**src/rtl/imem_bank_if.sv**
```systemverilog
// imem_bank_if: fetch/load bus between the core side (master) and the instruction memory (slave).
interface imem_bank_if #(
  parameter int unsigned ADDR_WIDTH = 8,
  parameter int unsigned DATA_WIDTH = 32
);
  localparam int unsigned BYTES = DATA_WIDTH / 8;

  logic                  init_busy;
  logic                  fetch_req;
  logic [ADDR_WIDTH-1:0] fetch_addr;
  logic                  fetch_ready;
  logic                  fetch_valid;
  logic [DATA_WIDTH-1:0] fetch_data;
  logic                  fetch_err;
  logic                  load_en;
  logic [ADDR_WIDTH-1:0] load_addr;
  logic [BYTES-1:0]      load_strb;
  logic [DATA_WIDTH-1:0] load_data;
  logic                  load_ready;
  logic                  load_err;

  modport master (
    input  init_busy, fetch_ready, fetch_valid, fetch_data, fetch_err,
           load_ready, load_err,
    output fetch_req, fetch_addr, load_en, load_addr, load_strb, load_data
  );

  modport slave (
    output init_busy, fetch_ready, fetch_valid, fetch_data, fetch_err,
           load_ready, load_err,
    input  fetch_req, fetch_addr, load_en, load_addr, load_strb, load_data
  );
endinterface

```
**src/rtl/imem_bank.sv**
```systemverilog
// imem_bank: word-organised 1R/1W instruction RAM with zero-fill sweep after reset,
// registered byte-addressed fetch port and byte-strobed load port.
// Optional feature macro: IMEM_ALIGN_CHECK_EN (misaligned accesses flagged instead of aliased).
module imem_bank #(
  parameter int unsigned ADDR_WIDTH = 8,
  parameter int unsigned DATA_WIDTH = 32
) (
  input  logic        clk,
  input  logic        rst_n,
  imem_bank_if.slave  bus
);
  localparam int unsigned BYTES = DATA_WIDTH / 8;
  localparam int unsigned OFFS  = $clog2(BYTES);
  localparam int unsigned IDX_W = ADDR_WIDTH - OFFS;
  localparam int unsigned DEPTH = 1 << IDX_W;

  typedef enum logic {
    INIT  = 1'b0,
    READY = 1'b1
  } state_t;

  state_t                state_q;
  logic [IDX_W-1:0]      cnt_q;
  logic [DATA_WIDTH-1:0] mem_q [DEPTH];
  logic                  fetch_valid_q;
  logic [DATA_WIDTH-1:0] fetch_data_q;
  logic                  fetch_err_q;
  logic                  load_err_q;

  logic [IDX_W-1:0]      fetch_idx_c;
  logic [IDX_W-1:0]      load_idx_c;
  logic                  fetch_mis_c;
  logic                  load_mis_c;
  logic                  load_acc_c;

  // Address decode and misalignment detection.
  always_comb begin
    fetch_idx_c = bus.fetch_addr[ADDR_WIDTH-1:OFFS];
    load_idx_c  = bus.load_addr[ADDR_WIDTH-1:OFFS];
`ifdef IMEM_ALIGN_CHECK_EN
    fetch_mis_c = |bus.fetch_addr[OFFS-1:0];
    load_mis_c  = |bus.load_addr[OFFS-1:0];
`else
    fetch_mis_c = 1'b0;
    load_mis_c  = 1'b0;
`endif
    load_acc_c  = bus.load_en && (state_q == READY);
  end

`ifndef IMEM_ALIGN_CHECK_EN
  // Offset bits alias to the containing word when alignment checking is off.
  logic unused_offs;
  assign unused_offs = ^{bus.fetch_addr[OFFS-1:0], bus.load_addr[OFFS-1:0]};
`endif

  // Storage: zero-fill during the sweep, strobed lane writes once ready.
  always_ff @(posedge clk) begin
    if (rst_n) begin
      if (state_q == INIT) begin
        mem_q[cnt_q] <= '0;
      end else if (load_acc_c && !load_mis_c) begin
        for (int i = 0; i < int'(BYTES); i++) begin
          if (bus.load_strb[i]) begin
            mem_q[load_idx_c][8*i +: 8] <= bus.load_data[8*i +: 8];
          end
        end
      end
    end
  end

  // Sweep/ready state machine with registered fetch response and load error pulse.
  always_ff @(posedge clk) begin
    if (!rst_n) begin
      state_q       <= INIT;
      cnt_q         <= '0;
      fetch_valid_q <= 1'b0;
      fetch_data_q  <= '0;
      fetch_err_q   <= 1'b0;
      load_err_q    <= 1'b0;
    end else begin
      fetch_valid_q <= 1'b0;
      load_err_q    <= 1'b0;
      if (state_q == INIT) begin
        cnt_q <= cnt_q + IDX_W'(1);
        if (cnt_q == IDX_W'(DEPTH - 1)) begin
          state_q <= READY;
        end
      end else begin
        // Reading mem_q here sees pre-write contents on a same-cycle load.
        if (bus.fetch_req) begin
          fetch_valid_q <= 1'b1;
          fetch_err_q   <= fetch_mis_c;
          fetch_data_q  <= fetch_mis_c ? '0 : mem_q[fetch_idx_c];
        end
        if (bus.load_en && load_mis_c) begin
          load_err_q <= 1'b1;
        end
      end
    end
  end

  assign bus.init_busy   = (state_q == INIT);
  assign bus.fetch_ready = (state_q == READY);
  assign bus.load_ready  = (state_q == READY);
  assign bus.fetch_valid = fetch_valid_q;
  assign bus.fetch_data  = fetch_data_q;
  assign bus.fetch_err   = fetch_err_q;
  assign bus.load_err    = load_err_q;
endmodule

```
**src/flat_wrapper.sv**
```systemverilog
// flat-port wrapper written by rule: the top's interface ports become plain ports
module imem_bank_flat 
#(
  parameter int unsigned ADDR_WIDTH = 8,
  parameter int unsigned DATA_WIDTH = 32
)
  (clk, rst_n, bus_init_busy, bus_fetch_ready, bus_fetch_valid, bus_fetch_data, bus_fetch_err, bus_load_ready, bus_load_err, bus_fetch_req, bus_fetch_addr, bus_load_en, bus_load_addr, bus_load_strb, bus_load_data);
  imem_bank_if #(.ADDR_WIDTH(ADDR_WIDTH), .DATA_WIDTH(DATA_WIDTH)) bus_i ();
  input  logic clk;
  input  logic rst_n;
  output wire logic [$bits(bus_i.init_busy)-1:0] bus_init_busy;
  output wire logic [$bits(bus_i.fetch_ready)-1:0] bus_fetch_ready;
  output wire logic [$bits(bus_i.fetch_valid)-1:0] bus_fetch_valid;
  output wire logic [$bits(bus_i.fetch_data)-1:0] bus_fetch_data;
  output wire logic [$bits(bus_i.fetch_err)-1:0] bus_fetch_err;
  output wire logic [$bits(bus_i.load_ready)-1:0] bus_load_ready;
  output wire logic [$bits(bus_i.load_err)-1:0] bus_load_err;
  input wire logic [$bits(bus_i.fetch_req)-1:0] bus_fetch_req;
  input wire logic [$bits(bus_i.fetch_addr)-1:0] bus_fetch_addr;
  input wire logic [$bits(bus_i.load_en)-1:0] bus_load_en;
  input wire logic [$bits(bus_i.load_addr)-1:0] bus_load_addr;
  input wire logic [$bits(bus_i.load_strb)-1:0] bus_load_strb;
  input wire logic [$bits(bus_i.load_data)-1:0] bus_load_data;
  assign bus_init_busy = bus_i.init_busy;
  assign bus_fetch_ready = bus_i.fetch_ready;
  assign bus_fetch_valid = bus_i.fetch_valid;
  assign bus_fetch_data = bus_i.fetch_data;
  assign bus_fetch_err = bus_i.fetch_err;
  assign bus_load_ready = bus_i.load_ready;
  assign bus_load_err = bus_i.load_err;
  assign bus_i.fetch_req = bus_fetch_req;
  assign bus_i.fetch_addr = bus_fetch_addr;
  assign bus_i.load_en = bus_load_en;
  assign bus_i.load_addr = bus_load_addr;
  assign bus_i.load_strb = bus_load_strb;
  assign bus_i.load_data = bus_load_data;
  imem_bank #(.ADDR_WIDTH(ADDR_WIDTH), .DATA_WIDTH(DATA_WIDTH)) u_core (.clk(clk), .rst_n(rst_n), .bus(bus_i));
endmodule
```
**config.mk**
```make
export PLATFORM = asap7
export DESIGN_NAME = imem_bank_flat
export DESIGN_NICKNAME = d
export VERILOG_FILES = /design/src/rtl/imem_bank_if.sv /design/src/rtl/imem_bank.sv /design/src/flat_wrapper.sv
export SDC_FILE = /design/constraint.sdc
export NUM_CORES = 2
export LEC_CHECK = 0
export ABC_AREA = 1
export BUFFER_PORTS_ARGS = -buffer_cell BUFx4_ASAP7_75t_R
export CAP_MARGIN = 20
export CORE_UTILIZATION = 37
export CORNER = BC
export CTS_CLUSTER_DIAMETER = 30
export DETAILED_ROUTE_END_ITERATION = 6
export MAX_ROUTING_LAYER = M5
export SLEW_MARGIN = 20
export SYNTH_ARGS = -nofsm -noshare
export SYNTH_HDL_FRONTEND = slang
export SYNTH_SLANG_ARGS = --single-unit
```
**constraint.sdc**
```tcl
# times in ps, capacitances in fF
create_clock -name clk -period 390 [get_ports clk]
set_clock_uncertainty 10 [all_clocks]
set_input_delay 19.5 -clock clk [delete_from_list [all_inputs] [get_ports clk]]
set_output_delay 19.5 -clock clk [all_outputs]
set_load 0.5 [all_outputs]
```
==> out/results.md <==
| Item | Reported |
|:---|:---|
| Critical path origin | rst_n |
| Power per cell area | 8194 nW/µm² |
| Number of antenna cells inserted | 0 |
| Die X | 79.37 µm |
| Final critical-path required period | 402.2 ps |
| Post-Syn Area | 2215 µm² |
| Setup repair after global routing missed its margin | false |
| GPL Wtd Cong | 0.6438 |
| Via Count | 140000 |
| Post-layout instance count excluding filler cells | 17160 |
| Fraction of layout cells with a size suffix above 1 | 29.58% |
| Core area | 5971 µm² |
| Starting DRC count in detailed routing | 1841 |
| Sequential cell area fraction in the yosys report | 27.49% |
| Height of the chip | 79.37 µm |
| CTS tree | done |
| Max frequency | 2486 MHz |
| Total routing usage reported by global routing | 14.38% |
| Number of cells in the design after placement | 16520 |
| Post-route worst hold slack | 24.61 ps |
| Number of rows created at floorplan | 286 |
| Leftover overflow at the end of global routing | 0 |
| Tightest slew margin relative to the limit | 16.11% |
| Number of detailed-routing iterations run before antenna repair | 6 |
| Slew of the pin with the lowest slew margin | 268.5 ps |
| Final Cycle Share | 103.1% |
| M3 WL post-DR | 30.44 mm |
| Worst Path Arrival | 492 ps |
| Maximum resistive drop on vdd | 0.006196 V |
| Synth Area per Inst | 0.1404 µm² |
| Worst Hold Class | primary input to flip-flop |
| Cell count after synthesis | 15780 |
| Clock latency on the worst-skew pair | 115 ps |
| Failing checks | setup timing |
| DP Worst Slack | -13.17 ps |
| Count of state elements after synthesis | 2088 |
| Vias per std cell | 8.158 |
| Post-detailed-route wirelength per cell | 3.473 µm |
| Global-route wire length before repair | 83.80 mm |
| Final WL | 59.59 mm |
| Reg2Reg Capture Point | u_core.mem_q[16][13] |
| Startpoint-to-endpoint class of the critical path | primary input to flip-flop |
| Number of cell instances on the worst register-to-register path | 11 |
| Clock root buffer | BUFx16f |
| Detail Route M4 WL | 4.716 mm |
| Setup crit end kind | flip-flop |
| Clk slew on worst S/H paths | 14 ps |
| Hold Vio Cnt, Final | 0 |
| Clock sink total | 2088 |
| Min setup slack post-route | -12.23 ps |
| Required time worst endpoint | 480 ps |
| Max-cap violations | 0 |
| Htree depth | 3 |
| Static Leakage | 1514 nW |
| Post-DP HPWL | 40.49 mm |
| Setup crit end | u_core.mem_q[20][6] |
| Number of warnings reported in the yosys synthesis log | 1 |
| M2 wire length | 23.67 mm |
| Layout area overhead | 4.492% |
| Distinct cell type count of the synthesized netlist | 31 |
| Final number of setup-violating endpoints | 37 |
| DRC violations left | 0 |
| I/O pin cnt | 94 |
| Reg-to-reg slack, setup | -0.8 ps |
| Port Buf Inserts | 87 |
| Startpoint class of the critical path | primary input |
| Launching point of the worst reg2reg path | u_core.bus.fetch_ready |
| Area of the die | 6300 µm² |
| Final slew viol count | 0 |
| Effective utilization at floorplan | 37.09% |
| Number of routed nets with antenna violations | 0 |
| Run status | finished with violations |
| Longest Clk Path Bufs | 4 |
| Via count of the first global-routing pass | 119800 |
| Number of nets in the finished design | 16110 |
| CP Max Fanout | 42 |
| Clock buffers created by TritonCTS | 125 |
| Pin count of the biggest net entering global routing | 87 |
-- worst max-delay path: stages --
cell,delay (ps)
BUFx2,11
BUFx2,13
BUFx2,13
BUFx2,13
BUFx2,13
BUFx2,13
BUFx4,21
BUFx2,17
BUFx2,14
BUFx2,19
INVx3,9
BUFx3,43
AO21x2,54
INVx3,26
BUFx6f,25
BUFx24,41
NAND3x1,35
NAND2x1,8
-- sequential cells by signal (all words and copies together), names as in the netlist --
| signal | flops |
|---|---|
| u_core.cnt_q | 6 |
| u_core.bus.fetch_data | 32 |
| u_core.mem_q | 2048 |
| u_core.bus.fetch_valid | 1 |
| u_core.bus.fetch_ready | 1 |
-- cell type report --
class | count | area (µm²)
sequential | 2088 | 608.9
clock inverter | 24 | 2.610
tap | 1004 | 29.28
timing repair buffer | 1678 | 174.0
tie | 2 | 0.08748
inverter | 2107 | 92.52
fill | 27700 | 3657
clock buffer | 205 | 69.59
multi-input combinational | 10050 | 1338
-- synth_stat cells (all sizes together) --
cell type,number,area [µm²]
NAND2,2986,322.2
OAI21,2567,299.4
INV,2107,92.25
DFFHQN,2088,608.9
NAND3,2072,460.4
BUF,1530,178.3
AOI21,723,84.33
OA21,680,69.40
AO21,484,42.34
NOR2,385,38.40
AND2,70,6.124
AOI22,51,7.436
AOI221,12,2.449
AOI211,8,1.400
NOR3,7,1.123
AND3,5,0.4374
AND5,1,0.1166
TIELO,1,0.04374
-- worst min-delay path by stage --
stage / slack (ps) / from / end / cells after the start
2_1_floorplan: 10 / rst_n / u_core.cnt_q[5] / 1
3_3_place_gp: 32 / u_core.mem_q[5][18] / u_core.mem_q[5][18] / 3
3_5_place_dp: 32 / u_core.mem_q[20][9] / u_core.mem_q[20][9] / 3
4_1_cts: 0.2 / bus_load_addr[6] / u_core.mem_q[6][5] / 9
5_1_grt: 15 / bus_load_addr[5] / u_core.mem_q[39][28] / 10
6_report: 25 / bus_load_addr[5] / u_core.mem_q[33][25] / 10
-- metrics by stage --
stage | total power, W | utilization, % | TNS (ps) | area (µm²)
after floorplan | 0.01017 | - | 0 | 2215
after global placement | 0.01057 | 36.97 | -174.6 | 2208
after detailed placement | 0.01057 | 36.97 | -423.3 | 2208
after CTS | 0.01899 | 38.58 | 0 | 2303
after global routing | 0.01927 | 38.76 | 0 | 2314
final | 0.01896 | 38.76 | -221.8 | 2314
-- layout by cell type (no fill, tap or decap), types with 2 or more instances in the layout --
cell | synthesis | layout
OA21x2 | 680 | 680
AO21x1 | 484 | 480
BUFx4 | 38 | 83
AOI211x1 | 8 | 8
NOR2x2 | 81 | 81
AO21x2 | 0 | 4
DFFHQNx1 | 2088 | 2087
BUFx4f | 12 | 28
INVx2 | 2 | 3
NOR3x1 | 7 | 7
INVx1 | 2103 | 2093
AOI22x1 | 51 | 51
NOR2x1 | 304 | 304
NAND2x1 | 1941 | 1940
OAI21x1 | 2567 | 2567
NAND2x2 | 1045 | 1046
BUFx16f | 0 | 12
BUFx12 | 0 | 24
AND3x1 | 5 | 5
AOI21x1 | 723 | 723
INVx3 | 2 | 32
BUFx24 | 0 | 139
NAND3x2 | 976 | 976
BUFx2 | 590 | 281
NAND3x1 | 1096 | 1096
TIELOx1 | 1 | 2
BUFx3 | 296 | 873
BUFx6f | 264 | 440
AND2x4 | 0 | 32
AOI221x1 | 12 | 12
AND2x2 | 70 | 38
-- kinds of logic after synthesis --
family                 synth area share, %
AOI/OAI and AO/OA                    22.88
buffers and inverters                12.21
DFF                                  27.49
other                             0.001975
and+or+nand+nor                      37.42
-- timing repair --
action,in CTS,in global routing
pin swaps,20,22
setup buffers,42,98
hold buffers,264,0
endpoints found under the hold margin,1960,0
setup endpoints to repair,253,1119
resized for setup,0,8
-- power breakdown --
part           internal (W)  switching (W)  leakage, nW
combinational      0.000662        0.00163         1100
sequential          0.00807     0.00000312          345
clock               0.00534        0.00326         72.3
total                0.0141        0.00490         1510
-- metal layers --
metal | vias up | global-route usage (%) | share of wire [%]
M2 | 82760 | 27.08 | 40
M7 | - | - | 0
M4 | 404 | 1.687 | 7.9
M3 | 6645 | 23.58 | 51
M5 | 0 | 0.9704 | 1.3
M1 | 50180 | - | -
M6 | 0 | - | 0
Note: power is estimated with default switching activity, not from simulation.
